$ cat config.mk
export PLATFORM = ihp-sg13g2
export DESIGN_NAME = usart_tx_arbiter
export DESIGN_NICKNAME = d
export VERILOG_FILES = /design/src/rtl/usart_tx_arbiter.sv
export SDC_FILE = /design/constraint.sdc
export NUM_CORES = 1
export LEC_CHECK = 0
export BUFFER_PORTS_ARGS = -buffer_cell sg13g2_buf_2
export CAP_MARGIN = 20
export CORE_UTILIZATION = 50
export DETAILED_ROUTE_END_ITERATION = 7
export PLACE_DENSITY = 0.91
export SLEW_MARGIN = 0
export SYNTH_ARGS = -nofsm -noshare
export SYNTH_HDL_FRONTEND = slang
export SYNTH_SLANG_ARGS = --single-unit
$ cat constraint.sdc
create_clock -name serial_clock -period 1.4 [get_ports serial_clock]
set_input_delay 0.07 -clock serial_clock [delete_from_list [all_inputs] [get_ports serial_clock]]
set_output_delay 0.07 -clock serial_clock [all_outputs]
set_load 0.01 [all_outputs]
$ cat src/rtl/usart_tx_arbiter.sv
// -----------------------------------------------------------------------------
// usart_tx_arbiter
//
// Shares one usart_tx byte channel between NUM_REQ requesters. Arbitration is
// round-robin at message granularity. A granted requester keeps the channel
// until it transfers a byte flagged last, or until it stalls (valid low) for
// TIMEOUT_CYCLES cycles. A TIMEOUT_CYCLES value of 0 disables the timeout.
//
// Optional feature: define USART_ARB_TAG_EN to emit a channel tag byte
// (TAG_BASE + owner index) ahead of every message, so the receiving host can
// demultiplex the interleaved messages.
//
// Ports:
//   serial_clock  in   block clock, same domain as usart_tx
//   reset         in   asynchronous, active-high reset
//   req_data      in   NUM_REQ bytes; requester i at [i*DATA_BITS +: DATA_BITS]
//   req_valid     in   requester i has a byte
//   req_last      in   requester i's current byte ends its message
//   req_ready     out  requester i's byte is accepted this cycle
//   tx_data       out  byte to usart_tx
//   tx_valid      out  tx_data is valid
//   tx_ready      in   usart_tx accepts the byte
//   grant         out  one-hot channel owner, 0 when idle
//   busy          out  channel owned
//   timeout       out  one-cycle pulse when a grant is revoked by the timeout
// -----------------------------------------------------------------------------
module usart_tx_arbiter #(
  parameter int                   NUM_REQ        = 4,
  parameter int                   DATA_BITS      = 8,
  parameter int                   TIMEOUT_CYCLES = 4095,
  parameter logic [DATA_BITS-1:0] TAG_BASE       = 8'hF0
) (
  input  logic                           serial_clock,
  input  logic                           reset,
  input  logic [NUM_REQ*DATA_BITS-1:0]   req_data,
  input  logic [NUM_REQ-1:0]             req_valid,
  input  logic [NUM_REQ-1:0]             req_last,
  output logic [NUM_REQ-1:0]             req_ready,
  output logic [DATA_BITS-1:0]           tx_data,
  output logic                           tx_valid,
  input  logic                           tx_ready,
  output logic [NUM_REQ-1:0]             grant,
  output logic                           busy,
  output logic                           timeout
);

  localparam int         PTR_W       = $clog2(NUM_REQ);
  localparam logic [11:0] TIMEOUT_LIM = 12'(TIMEOUT_CYCLES);

  // TAG is only entered when the tag feature is compiled in; without it the
  // state is unreachable and its logic is trimmed away.
  typedef enum logic [1:0] {
    IDLE = 2'd0,
    PASS = 2'd1,
    TAG  = 2'd2
  } state_t;

  state_t             state, state_next;
  logic [NUM_REQ-1:0] grant_next;
  logic [PTR_W-1:0]   owner, owner_next;   // index of the granted requester
  logic [PTR_W-1:0]   ptr, ptr_next;       // last requester served
  logic [11:0]        stall_cnt, stall_next;
  logic               timeout_next;

  logic               pick_found;
  logic [PTR_W-1:0]   pick_idx;
  logic [PTR_W-1:0]   cand_idx;

  // Round-robin scan starting one past the last served requester.
  always_comb begin
    pick_found = 1'b0;
    pick_idx   = ptr;
    cand_idx   = ptr;
    for (int k = 1; k <= NUM_REQ; k++) begin
      cand_idx = PTR_W'((int'(ptr) + k) % NUM_REQ);
      if (!pick_found && req_valid[cand_idx]) begin
        pick_found = 1'b1;
        pick_idx   = cand_idx;
      end
    end
  end

  // NOTE: every output and next-state variable is given a default before the
  // case statement, so no path through the block leaves one unassigned and
  // no latch is inferred.
  always_comb begin
    state_next   = state;
    grant_next   = grant;
    owner_next   = owner;
    ptr_next     = ptr;
    stall_next   = stall_cnt;
    timeout_next = 1'b0;
    tx_data      = '0;
    tx_valid     = 1'b0;
    req_ready    = '0;

    case (state)
      IDLE: begin
        if (pick_found) begin
          grant_next           = '0;
          grant_next[pick_idx] = 1'b1;
          owner_next           = pick_idx;
          stall_next           = '0;
`ifdef USART_ARB_TAG_EN
          state_next           = TAG;
`else
          state_next           = PASS;
`endif
        end
      end

      TAG: begin
        // Tag byte is generated here; requesters see no ready, and the stall
        // counter is held.
        tx_data  = TAG_BASE + DATA_BITS'(owner);
        tx_valid = 1'b1;
        if (tx_ready) state_next = PASS;
      end

      PASS: begin
        tx_data          = req_data[int'(owner)*DATA_BITS +: DATA_BITS];
        tx_valid         = req_valid[owner];
        req_ready[owner] = tx_ready;
        if (req_valid[owner] && tx_ready) begin
          stall_next = '0;
          if (req_last[owner]) begin
            ptr_next   = owner;
            grant_next = '0;
            state_next = IDLE;
          end
        end else if (!req_valid[owner]) begin
          // Only an absent byte counts as a stall; backpressure from
          // usart_tx never revokes the grant.
          stall_next = stall_cnt + 12'd1;
          if ((TIMEOUT_LIM != 12'd0) && (stall_next == TIMEOUT_LIM)) begin
            timeout_next = 1'b1;
            ptr_next     = owner;
            grant_next   = '0;
            state_next   = IDLE;
          end
        end
      end

      default: begin
        grant_next = '0;
        state_next = IDLE;
      end
    endcase
  end

  // NOTE: state registers use non-blocking assignments so every register
  // samples the pre-edge values, independent of statement order.
  always_ff @(posedge serial_clock or posedge reset) begin
    if (reset) begin
      state     <= IDLE;
      grant     <= '0;
      owner     <= '0;
      ptr       <= PTR_W'(NUM_REQ - 1);
      stall_cnt <= '0;
      timeout   <= 1'b0;
    end else begin
      state     <= state_next;
      grant     <= grant_next;
      owner     <= owner_next;
      ptr       <= ptr_next;
      stall_cnt <= stall_next;
      timeout   <= timeout_next;
    end
  end

  assign busy = |grant;

endmodule
# [Word level (Yosys, flattened, before mapping)]
# Index checks and enable logic that the tools add are counted.
[op_classes] order_cmp=8 reduce_logical=18 n_eq_ne=10 n_bitwise=2 add_sub_neg=6 n_shift=1 muxes=52
[op_table] operator="2-to-1 mux 12 bit" n=3
[op_table] operator="variable part select 32 x 6 -> 8 bit" n=1
[op_table] operator="2-to-1 mux 2 bit" n=14
[op_table] operator="2-to-1 mux 4 bit" n=6
[op_table] operator="case mux 12 bit (2 select lines)" n=1
[op_table] operator="less-than comparator 2 x 3 -> 1 bit, second input constant" n=6
[op_table] operator="2-to-1 mux 1 bit" n=16
[op_table] operator="case mux 8 bit (2 select lines)" n=1
[op_table] operator="adder 12 x 1 -> 12 bit, second input constant" n=1
[op_table] operator="binary-select mux 1 bit (select 2 bit)" n=6
[op_table] operator="equality test 12 bit, second input constant" n=1
[op_table] operator="case mux 4 bit (3 select lines)" n=1
[op_table] operator="AND reduction 5 bit" n=2
[op_table] operator="!= test 3 bit, second input constant" n=3
[op_table] operator="adder 5 x 3 -> 6 bit, first input constant" n=1
[op_table] operator="logical AND 1 bit" n=6
[op_table] operator="case mux 2 bit (3 select lines)" n=1
[op_table] operator="adder 2 x 1 -> 2 bit, second input constant" n=2
[op_table] operator="adder 2 bit, second input constant" n=2
[op_table] operator="bitwise AND 4 bit" n=1
[op_table] operator="demux 1 bit (select 2 bit)" n=2
[op_table] operator="greater-or-equal comparator 2 x 1 -> 1 bit, second input constant" n=2
[op_table] operator="!= test 2 x 1 -> 1 bit, second input constant" n=2
[op_table] operator="!= test 2 bit, second input constant" n=2
[op_table] operator="11 further kinds" n=14
[word_totals] register_bits=23 output_inout_bits=19 wordCells=103

# [Logic depth before layout (Yosys ltp)]
# Gate-level depths: netlist of run 1.
[depth] word_depth=19 depth_mapped=7 ltp_nobuf=5

# [Worst setup path after synthesis of run 1]
# OpenSTA, ideal clock, no wires.
[synth_timing] path_kind="reg-to-reg" start="register owner[0]" end="register ptr[0]" period_less_slack_ps=1183 n_path_buf=1 slack_ps=217 required_ps=1282 arrival_ps=1065 stages_incl_launch_ff=7 path_cell_list="dfrbpq_1 -> buf_8 -> mux2_1 -> a22oi_1 -> mux2_1 -> nand3b_1 -> mux2_1"
[synth_between] elab_chain_len=5 elab_cells_between_ends=13 classes_between="2 x eq/ne; 8 x mux; 3 x reduce/logical"
[synth_rtl] item="start, declared" line_no="60" text="logic [PTR_W-1:0] owner, owner_next;"
[synth_rtl] item="start signal, assigned" line_no="164" text="owner <= owner_next;"
[synth_rtl] item="binary-select mux 1 bit (select 2 bit)" line_no="124, 131"
[synth_rtl] item="2-to-1 mux 1 bit (not written as such)" line_no="124, 131"
[synth_rtl] item="logical AND 1 bit" line_no="124" text="if (req_valid[owner] && tx_ready) begin"
[synth_rtl] item="!= test 2 x 1 -> 1 bit (no source line) / nonzero test 2 bit (equally long branches)"
[synth_rtl] item="AND reduction 4 bit (no source line)"
[synth_rtl] item="end signal, assigned" line_no="158" text="ptr <= PTR_W'(NUM_REQ - 1);"
[synth_rtl] item="end signal, assigned" line_no="165" text="ptr <= ptr_next;"
[synth_rtl] item="end, declared" line_no="61" text="logic [PTR_W-1:0] ptr, ptr_next;"
# Parallel ways exist; a longest one is shown, timed or not. The select of a mux whose other input is x is not followed.
# A chain may end at the register's enable or synchronous reset.

# [Worst setup path in the final report of run 1]
[layout_timing] start="register stall_cnt[7]" end="register ptr[0]"
[layout_between] elab_chain_len=4
[layout_rtl] item="start, declared" line_no="62" text="logic [11:0] stall_cnt, stall_next;"
[layout_rtl] item="start signal, assigned" line_no="166" text="stall_cnt <= stall_next;"
[layout_rtl] item="adder 12 x 1 -> 12 bit" line_no="134" text="stall_next = stall_cnt + 12'd1;"
[layout_rtl] item="equality test 12 bit" line_no="135" text="if ((TIMEOUT_LIM != 12'd0) && (stall_next == TIMEOUT_LIM)) begin"
[layout_rtl] item="nonzero test 2 bit (no source line)"
[layout_rtl] item="AND reduction 4 bit (no source line)"
# Every way passes these cells.

==> results of run 1 <==
==> critical path, delay by kind of cell, from the launching register on <==
family,cells,cell delay (ps)
simple gates,3,640
mux,2,300
flops,1,230
==> per-stage QoR <==
stage / instance area (µm²) / total power, mW / worst slack, ps
floorplan: 2730 / 2.06 / 217
global placement: 3290 / 2.40 / 156
detailed placement: 3290 / 2.44 / 109
CTS: 3380 / 2.71 / 52.4
global route: 3380 / 2.86 / 8.24
finish: 3380 / 2.71 / 108
==> cells by family (layout without fill, tap and decap cells) <==
group / Yosys count / in the layout / synth area share (%)
DFF: 22 / 22 / 39.5
AOI/OAI and AO/OA: 34 / 34 / 12.4
buffers and inverters: 21 / 93 / 5.45
and+or+nand+nor: 74 / 74 / 24.9
muxes: 15 / 15 / 17.3
xor gates and xnor gates: 1 / 1 / 0.532
==> state kept, by name (all words and copies together), names as in the netlist <==
| register | cells |
|---|---|
| timeout | 1 |
| owner | 2 |
| stall_cnt | 12 |
| state | 1 |
| ptr | 2 |
| grant | 4 |
==> power by group through the flow <==
stage          Combinational [mW]  Clock [mW]  Sequential, mW
2_1_floorplan               0.949           0            1.11
3_3_place_gp                 1.26           0            1.14
3_5_place_dp                 1.29           0            1.15
4_1_cts                      1.29       0.273            1.14
5_1_grt                      1.41       0.302            1.16
6_report                     1.30       0.265            1.14
==> per-layer routing <==
layer	track usage [%]	share of wire [%]	routed length, µm
Metal5	0	0.064	4
Metal4	0.202	3.8	238
Metal3	9.09	35	2190
Metal2	21.9	61	3780
==> cell usage after synthesis (2+ instances only) <==
cell	number	area share (%)
dfrbpq_1	22	39
o21ai_1	18	6.0
and2_1	13	4.3
inv_1	13	2.6
nand2_1	13	3.5
mux4_1	10	14
nor2_1	9	2.4
a21o_1	7	3.3
a21oi_1	7	2.3
nand2b_1	7	2.3
nand3_1	7	2.3
nor3_1	7	2.3
buf_1	5	1.3
mux2_1	5	3.3
nand3b_1	4	1.9
nand4_1	3	1.2
nor4_1	3	1.2
a22oi_1	2	0.79
buf_2	2	0.66
or2_1	2	0.66
or4_1	2	1.1
==> what timing repair did <==
| action | CTS | global route |
|---|---|---|
| setup buffers | 0 | 0 |
| gates resized for setup | 1 | 1 |
| endpoints found under the setup margin | 8 | 8 |
==> worst max path at each step <==
stage | end | slack, ps | cells past startpoint
5_1_grt | req_ready[3] | 8 | 5
2_1_floorplan | ptr[0] | 220 | 6
3_5_place_dp | tx_data[6] | 110 | 5
4_1_cts | tx_data[6] | 50 | 5
3_3_place_gp | tx_data[6] | 160 | 5
6_report | ptr[0] | 110 | 5
==> cell type report <==
class / count / area [µm²]
clock inverters: 2 / 10.9
inverters: 13 / 70.8
flip-flops and latches: 22 / 1080
repair buffers: 73 / 648
multi-input cells: 124 / 1500
clock buffers: 5 / 72.6
fillers: 267 / 1890
==> layout by cell type, fill, tap and decap left out, types with 3 or more instances in the layout <==
cell type	netlist	layout
mux2_1	5	5
nand4_1	3	3
and2_1	13	13
nor3_1	7	7
dfrbpq_1	22	22
nor2_1	9	9
nand3b_1	4	4
o21ai_1	18	18
a21oi_1	7	7
mux4_1	10	10
buf_2	2	61
buf_1	5	11
nor4_1	3	3
inv_1	13	15
nand3_1	7	7
nand2b_1	7	7
nand2_1	13	13
buf_4	0	6
a21o_1	7	7
==> results.sh, run 1 <==
export IMPL_status="completed"
export IMPL_place_congestion=0.506
export IMPL_fin_util_pct=64.2
export IMPL_worst_r2r_setup_slack_ps=110
export IMPL_grt_pass1_vias=1435
export IMPL_synthFlopType="dfrbpq_1"
export IMPL_track_usage_pct=7.34
export IMPL_vdd_ir_drop_max_v=0.00564
export IMPL_p_leak_nw=139
export IMPL_num_vias=1447
export IMPL_p_clk_share_pct=9.8
export IMPL_setup_tns_ps=0
export IMPL_stdcell_count=239
export IMPL_power_switching_uw=829
export IMPL_ant_nets=0
export IMPL_r2r_end="ptr[0]"
export IMPL_fin_crit_ps=1290
export IMPL_final_hold_violation_count=0
export IMPL_nWellTaps=0
export IMPL_wl_um=6210
export IMPL_overflow=0
export IMPL_clock_skew_ps=3.96
export IMPL_drtIter0Drc=127
export IMPL_dieHeight_um=109
export IMPL_end_kind="flip-flop"
export IMPL_fp_dieArea_um2=11900
export IMPL_syn_nets=210
export IMPL_core_rowCount=19
export IMPL_crit_start="stall_cnt[7]"
export IMPL_cts_tree="built"
export IMPL_cts_root_buf="buf_4"
export IMPL_via_per_inst=6.05
export IMPL_cpPeakStageDelay_ps=250
export IMPL_crit_fanout=6
export IMPL_worstMarginPinSlew_ps=312
export IMPL_seqPwrFrac_pct=42.1
export IMPL_insertion_delay_ps=190
export IMPL_slew_limit_headroom_pct=87.5
export IMPL_critical_path_arrival_ps=1360
export IMPL_diodes=0
export IMPL_powerDensity_nw_per_um2=800
export IMPL_ys_warn_count=1
export IMPL_startpoint_type="flip-flop"
export IMPL_dieWidth_um=109
export IMPL_mappedNetlistArea_um2=2730
export IMPL_syn_area_per_cell_um2=16.4
export IMPL_internal_power_mw=1.88
export IMPL_rsz0062_at_grt="no"
export IMPL_rr_startpoint="stall_cnt[7]"
export IMPL_max_freq_mhz=774
export IMPL_crit_top_cell="mux2_1"
export IMPL_drv_fanout=0
export IMPL_pin_count=62
export IMPL_cts_buffers_inserted=5
export IMPL_drcViolationCount=0
export IMPL_clock_sinks=22
export IMPL_start_util_pct=51.8
export IMPL_antenna_found_initial=0
export IMPL_wl_per_cell_um=26.0
export IMPL_hold_class="input port to async pin"
export IMPL_drive_gt1_share_pct=28.0
export IMPL_fin_nets=282
export IMPL_dp_hpwl_um=5190
export IMPL_worst_r2r_cell_count=5
export IMPL_yosys_register_bits=22
export IMPL_required_ps=1470
export IMPL_core_area_um2=5270
export IMPL_grt_max_degree=9
export IMPL_grt_pass1_wl_um=9620
export IMPL_dp_cells=232
export IMPL_switching_share_pct=30.6
export IMPL_whs_ps=217
export IMPL_area_delta_synth_final_pct=23.9
export IMPL_ys_seq_area_share_pct=39.5
export IMPL_post_route_period_util_pct=92.3
export IMPL_netlist_instances=167
export IMPL_cap_violations=0
export IMPL_synth_distinct_cells=27
export IMPL_cts_hold_buf=0
export IMPL_drt_pass1_iterations=4
export IMPL_cpMaxStageDelayCell="or4_1"
export IMPL_combPwrFrac_pct=48.1
export IMPL_crit_chain="nand4_1 > or4_1 > mux2_1 > nand3b_1 > mux2_1"
export IMPL_finalMaxSlewViolations=0
export IMPL_clk_pin_slew_ps=40
export IMPL_crit_type="flip-flop to flip-flop"
export IMPL_io_buffers=61
export IMPL_clk_path_buf_depth=2
export IMPL_finalSetupViolCount=0
export IMPL_h_tree_depth=2
(Power assumes the default switching activity.)
==> run 2, diff against run 1 <==
--- a/config.mk
+++ b/config.mk
@@ -9,7 +9,7 @@
 export CAP_MARGIN = 20
 export CORE_UTILIZATION = 50
 export DETAILED_ROUTE_END_ITERATION = 7
-export PLACE_DENSITY = 0.91
+export PLACE_DENSITY = 0.89
 export SLEW_MARGIN = 0
 export SYNTH_ARGS = -nofsm -noshare
 export SYNTH_HDL_FRONTEND = slang
==> results.sh, run 2 (synthesis results as in run 1) <==
export IMPL_status="completed"
export IMPL_powerDensity_nw_per_um2=795
export IMPL_grt_max_degree=9
export IMPL_io_buffers=61
export IMPL_track_usage_pct=6.80
export IMPL_clock_skew_ps=6.19
export IMPL_power_switching_uw=823
export IMPL_overflow=0
export IMPL_max_freq_mhz=780
export IMPL_num_vias=1467
export IMPL_fin_nets=285
export IMPL_required_ps=1330
export IMPL_max_flop_register="stall_cnt"
export IMPL_pin_count=62
export IMPL_final_hold_violation_count=0
export IMPL_slew_limit_headroom_pct=89.2
export IMPL_stdcell_count=242
export IMPL_switching_share_pct=30.4
export IMPL_end_kind="output port"
export IMPL_crit_chain="buf_1 > buf_4 > mux4_1 > and2_1 > buf_2"
export IMPL_final_cell_mix="61 x buf_2, 22 x dfrbpq_1, 18 x o21ai_1"
export IMPL_seqPwrFrac_pct=42.2
export IMPL_p_clk_share_pct=10.0
export IMPL_clock_sinks=22
export IMPL_cpPeakStageDelay_ps=270
export IMPL_rr_startpoint="stall_cnt[8]"
export IMPL_h_tree_depth=2
export IMPL_drt_pass1_iterations=4
export IMPL_wl_per_cell_um=24.2
export IMPL_drtIter0Drc=74
export IMPL_cts_tree="built"
export IMPL_crit_fanout=8
export IMPL_crit_start="owner[0]"
export IMPL_crit_type="flip-flop to output port"
export IMPL_wl_um=5870
export IMPL_place_congestion=0.589
export IMPL_hold_class="input port to async pin"
export IMPL_r2r_end="ptr[0]"
export IMPL_post_route_period_util_pct=91.5
export IMPL_cpMaxStageDelayCell="dfrbpq_1"
export IMPL_combPwrFrac_pct=47.8
export IMPL_clk_path_buf_depth=2
export IMPL_via_per_inst=6.06
export IMPL_core_area_um2=5270
export IMPL_cts_buffers_inserted=5
export IMPL_cts_root_buf="buf_4"
export IMPL_nWellTaps=0
export IMPL_worst_r2r_cell_count=5
export IMPL_drcViolationCount=0
export IMPL_drv_fanout=0
export IMPL_ant_nets=0
export IMPL_vdd_ir_drop_max_v=0.00586
export IMPL_grt_pass1_wl_um=9300
export IMPL_crit_buf_inv=3
export IMPL_worstMarginPinSlew_ps=271
export IMPL_dp_cells=235
export IMPL_rsz0062_at_grt="no"
export IMPL_clk_pin_slew_ps=40
export IMPL_core_rowCount=19
export IMPL_insertion_delay_ps=190
export IMPL_cap_violations=0
export IMPL_p_leak_nw=134
export IMPL_startpoint_type="flip-flop"
export IMPL_dieHeight_um=109
export IMPL_cts_hold_buf=0
export IMPL_finalSetupViolCount=0
export IMPL_final_common_cell="buf_2"
export IMPL_crit_family="buffers and inverters"
export IMPL_area_delta_synth_final_pct=24.7
export IMPL_largest_register_ff_count=12
export IMPL_internal_power_mw=1.89
export IMPL_dp_hpwl_um=4950
export IMPL_setup_tns_ps=0
export IMPL_critical_path_arrival_ps=1210
export IMPL_fp_dieArea_um2=11900
export IMPL_critical_path_depth=5
export IMPL_finalMaxSlewViolations=0
export IMPL_endpoint="tx_data[3]"
export IMPL_start_util_pct=51.8
export IMPL_post_cts_setup_buffer_count=0
export IMPL_fin_crit_ps=1280
export IMPL_dieWidth_um=109
export IMPL_drive_gt1_share_pct=27.7
export IMPL_reg_top3="stall_cnt: 12 flops, grant: 4 flops"
export IMPL_grt_pass1_vias=1446
export IMPL_worst_r2r_setup_slack_ps=140
export IMPL_diodes=0
export IMPL_antenna_found_initial=0
==> run 2: worst min-delay path by stage <==
stage                  start  depth (start not counted)           end
floorplan           tx_ready                          2  req_ready[0]
finish                 reset                          2  stall_cnt[5]
CTS                    reset                          2  stall_cnt[5]
detailed placement   timeout                          1       timeout
global route           reset                          2  stall_cnt[5]
global placement     timeout                          1       timeout
==> run 2: metal layers <==
layer | wire, µm | GRT usage, % | up-vias | share of wire (%)
Metal5 | 0 | 0 | - | 0
Metal4 | 215 | 0 | 0 | 3.7
Metal3 | 2320 | 9.42 | 42 | 40
Metal2 | 3330 | 19.2 | 648 | 57
Metal1 | - | - | 777 | -
==> run 2: area by class of cell <==
class                   count  area [µm²]
fillers                   277        1870
inverters                  13        70.8
flip-flops and latches     22        1080
clock inverters             2        10.9
repair buffers             76         670
multi-input cells         124        1500
clock buffers               5        72.6
==> run 2: power groups by stage <==
stage | Clock, mW | Combinational [mW] | Sequential (mW)
after floorplan | 0 | 0.949 | 1.11
after global placement | 0 | 1.26 | 1.15
after detailed placement | 0 | 1.29 | 1.15
after CTS | 0.277 | 1.29 | 1.14
after global routing | 0.297 | 1.41 | 1.16
final | 0.270 | 1.30 | 1.14
==> run 2: worst reg2reg max path, delay by kind of cell, from the launching register on <==
family / cells / stage delay (ps)
flip-flops: 1 / 230
multiplexers: 2 / 310
AND/OR/NAND/NOR: 3 / 610
==> run 2: metrics by stage <==
step                      worst slack (ps)  utilization (%)  cell area (µm²)  power (mW)  hold WS, ps
final                                  119             64.6             3410        2.71          117
after global placement                 150             62.8             3310        2.41          300
after CTS                             45.9             64.5             3400        2.71          115
after detailed placement              95.3             62.8             3310        2.44          304
after floorplan                        217                -             2730        2.06          224
after global routing                  50.7             64.6             3410        2.86          130
==> run 2: repair_timing <==
action	CTS	global route
cloned	0	0
setup endpoints to repair	8	4
gates resized for setup	1	1
==> run 3, diff against run 2 <==
--- a/config.mk
+++ b/config.mk
@@ -7,10 +7,13 @@
 export LEC_CHECK = 0
 export BUFFER_PORTS_ARGS = -buffer_cell sg13g2_buf_2
 export CAP_MARGIN = 20
-export CORE_UTILIZATION = 50
+export CORE_ASPECT_RATIO = 0.7
+export CORE_UTILIZATION = 46
 export DETAILED_ROUTE_END_ITERATION = 7
-export PLACE_DENSITY = 0.89
+export PLACE_DENSITY = 0.86
+export SETUP_SLACK_MARGIN = 0.2
 export SLEW_MARGIN = 0
 export SYNTH_ARGS = -nofsm -noshare
 export SYNTH_HDL_FRONTEND = slang
 export SYNTH_SLANG_ARGS = --single-unit
+export TNS_END_PERCENT = 50
==> constraint.sdc (replaced) <==
create_clock -name serial_clock -period 1.15 [get_ports serial_clock]
set_input_delay 0.0575 -clock serial_clock [delete_from_list [all_inputs] [get_ports serial_clock]]
set_output_delay 0.0575 -clock serial_clock [all_outputs]
set_load 0.01 [all_outputs]
==> results.sh, run 3 (synthesis results as in run 1) <==
export IMPL_cts_root_buf="buf_4"
export IMPL_max_flop_register="stall_cnt"
export IMPL_r2r_end="stall_cnt[10]"
export IMPL_slew_limit_headroom_pct=89.5
export IMPL_finalSetupViolCount=13
export IMPL_worstMarginPinSlew_ps=264
export IMPL_largest_register_ff_count=12
export IMPL_rr_startpoint="owner[0]"
export IMPL_crit_type="flip-flop to flip-flop"
export IMPL_status="finished, violations left"
export IMPL_drive_gt1_share_pct=36.6
export IMPL_io_buffers=61
export IMPL_fill_cells=263
export IMPL_fin_util_pct=70.0
export IMPL_clock_sinks=22
export IMPL_finalMaxSlewViolations=0
export IMPL_max_freq_mhz=820
export IMPL_p_leak_nw=134
export IMPL_crit_fanout=5
export IMPL_drv_fanout=0
export IMPL_setup_tns_ps=-463
export IMPL_powerDensity_nw_per_um2=984
export IMPL_hold_class="input port to async pin"
export IMPL_fin_crit_ps=1220
export IMPL_worst_r2r_setup_slack_ps=-70
export IMPL_regArea_um2=1080
export IMPL_power_total_mw=3.82
export IMPL_antenna_found_initial=0
export IMPL_h_tree_depth=2
export IMPL_metal2_length_um=4150
export IMPL_fp_dieArea_um2=12600
export IMPL_worst_r2r_cell_count=7
export IMPL_diodes=0
export IMPL_clock_skew_ps=1.95
export IMPL_clk_path_buf_depth=2
export IMPL_stdcell_area_um2=3880
export IMPL_end_kind="flip-flop"
export IMPL_fin_nets=316
export IMPL_final_cell_mix="67 x buf_2, 31 x buf_1, 20 x dfrbpq_1"
export IMPL_required_ps=1220
export IMPL_nWellTaps=0
export IMPL_place_congestion=0.464
export IMPL_wl_per_cell_um=26.3
export IMPL_wl_um=7190
export IMPL_place_area_um2=3500
export IMPL_grt_pass1_vias=1578
export IMPL_drtIter0Drc=93
export IMPL_multi_input_area_um2=1590
export IMPL_final_hold_violation_count=0
export IMPL_dp_cells=254
export IMPL_stdcell_count=273
export IMPL_num_vias=1647
export IMPL_critical_path_arrival_ps=1290
export IMPL_clk_pin_slew_ps=40
export IMPL_cts_buffers_inserted=5
export IMPL_start_util_pct=49.2
export IMPL_track_usage_pct=7.65
export IMPL_rsz0062_at_grt="yes"
export IMPL_vdd_ir_drop_max_v=0.00697
export IMPL_core_area_um2=5540
export IMPL_core_rowCount=16
export IMPL_drcViolationCount=0
export IMPL_metal3WireLength_um=2660
export IMPL_grt_max_degree=9
export IMPL_final_common_cell="buf_2"
export IMPL_cap_violations=0
export IMPL_cts_tree="built"
export IMPL_dp_hpwl_um=5720
export IMPL_overflow=0
export IMPL_via_per_inst=6.03
export IMPL_insertion_delay_ps=190
export IMPL_dieHeight_um=99.5
export IMPL_area_delta_synth_final_pct=42.1
export IMPL_startpoint_type="flip-flop"
export IMPL_drt_pass1_iterations=4
export IMPL_ant_nets=0
export IMPL_fin_ws_ps=-69.5
export IMPL_reg_top3="stall_cnt: 12 flops, grant: 4 flops"
export IMPL_grt_pass1_wl_um=10600
export IMPL_cts_hold_buf=0
export IMPL_pin_count=62
export IMPL_failed_checks="negative setup slack"
export IMPL_route_metal4_wl_um=353
export IMPL_dieWidth_um=127
export IMPL_post_route_period_util_pct=106
run 3: cell count changes in the layout (fill, tap and decap cells not counted), sizes merged:
cell	change
buf	+31
run 3: what timing repair did:
action / CTS / global route
resized for setup: 17 / 20
setup endpoints to repair: 33 / 35
pin swaps: 6 / 12
setup buffers: 1 / 11
run 3: per-layer routing:
layer	vias up	share of wire (%)	GRT usage (%)
Metal1	837	-	-
Metal5	-	0.28	0
Metal2	736	58	21.5
Metal3	71	37	10.6
Metal4	3	4.9	0
run 3: area by class of cell:
class,instances,share of cell area [%]
repair buffers,107,27.3
clock inverters,2,0.281
inverters,13,1.87
multi-input cells,124,40.9
clock buffers,5,1.87
flip-flops and latches,22,27.9
run 3: power breakdown:
part           internal (mW)  switching (mW)
Combinational           1.20           0.919
Sequential              1.28           0.102
Clock                  0.165           0.156
run 3: per-stage QoR:
step           worst slack, ps  hold slack [ps]
4_1_cts                  -13.5              258
3_3_place_gp             -22.8              287
6_report                 -69.5              257
5_1_grt                   -142              282
2_1_floorplan            -32.9              199
3_5_place_dp             -88.7              289
run 3: worst max-delay path: stages, from the launching register on:
cell and delay (ps):
dfrbpq_2 240, mux2_1 180, a22oi_1 130, buf_1 110, buf_2 90, nand2_2 90, o21ai_1 130, a21o_1 140
run 3: worst max path at each step:
| stage | startpoint | endpoint | depth (start not counted) | slack [ps] |
|---|---|---|---|---|
| floorplan | owner[0] | ptr[0] | 6 | -30 |
| global placement | owner[0] | ptr[1] | 5 | -20 |
| detailed placement | owner[0] | ptr[1] | 5 | -90 |
| CTS | owner[0] | ptr[0] | 6 | -10 |
| global route | owner[0] | stall_cnt[10] | 7 | -140 |
| finish | owner[0] | stall_cnt[10] | 7 | -70 |
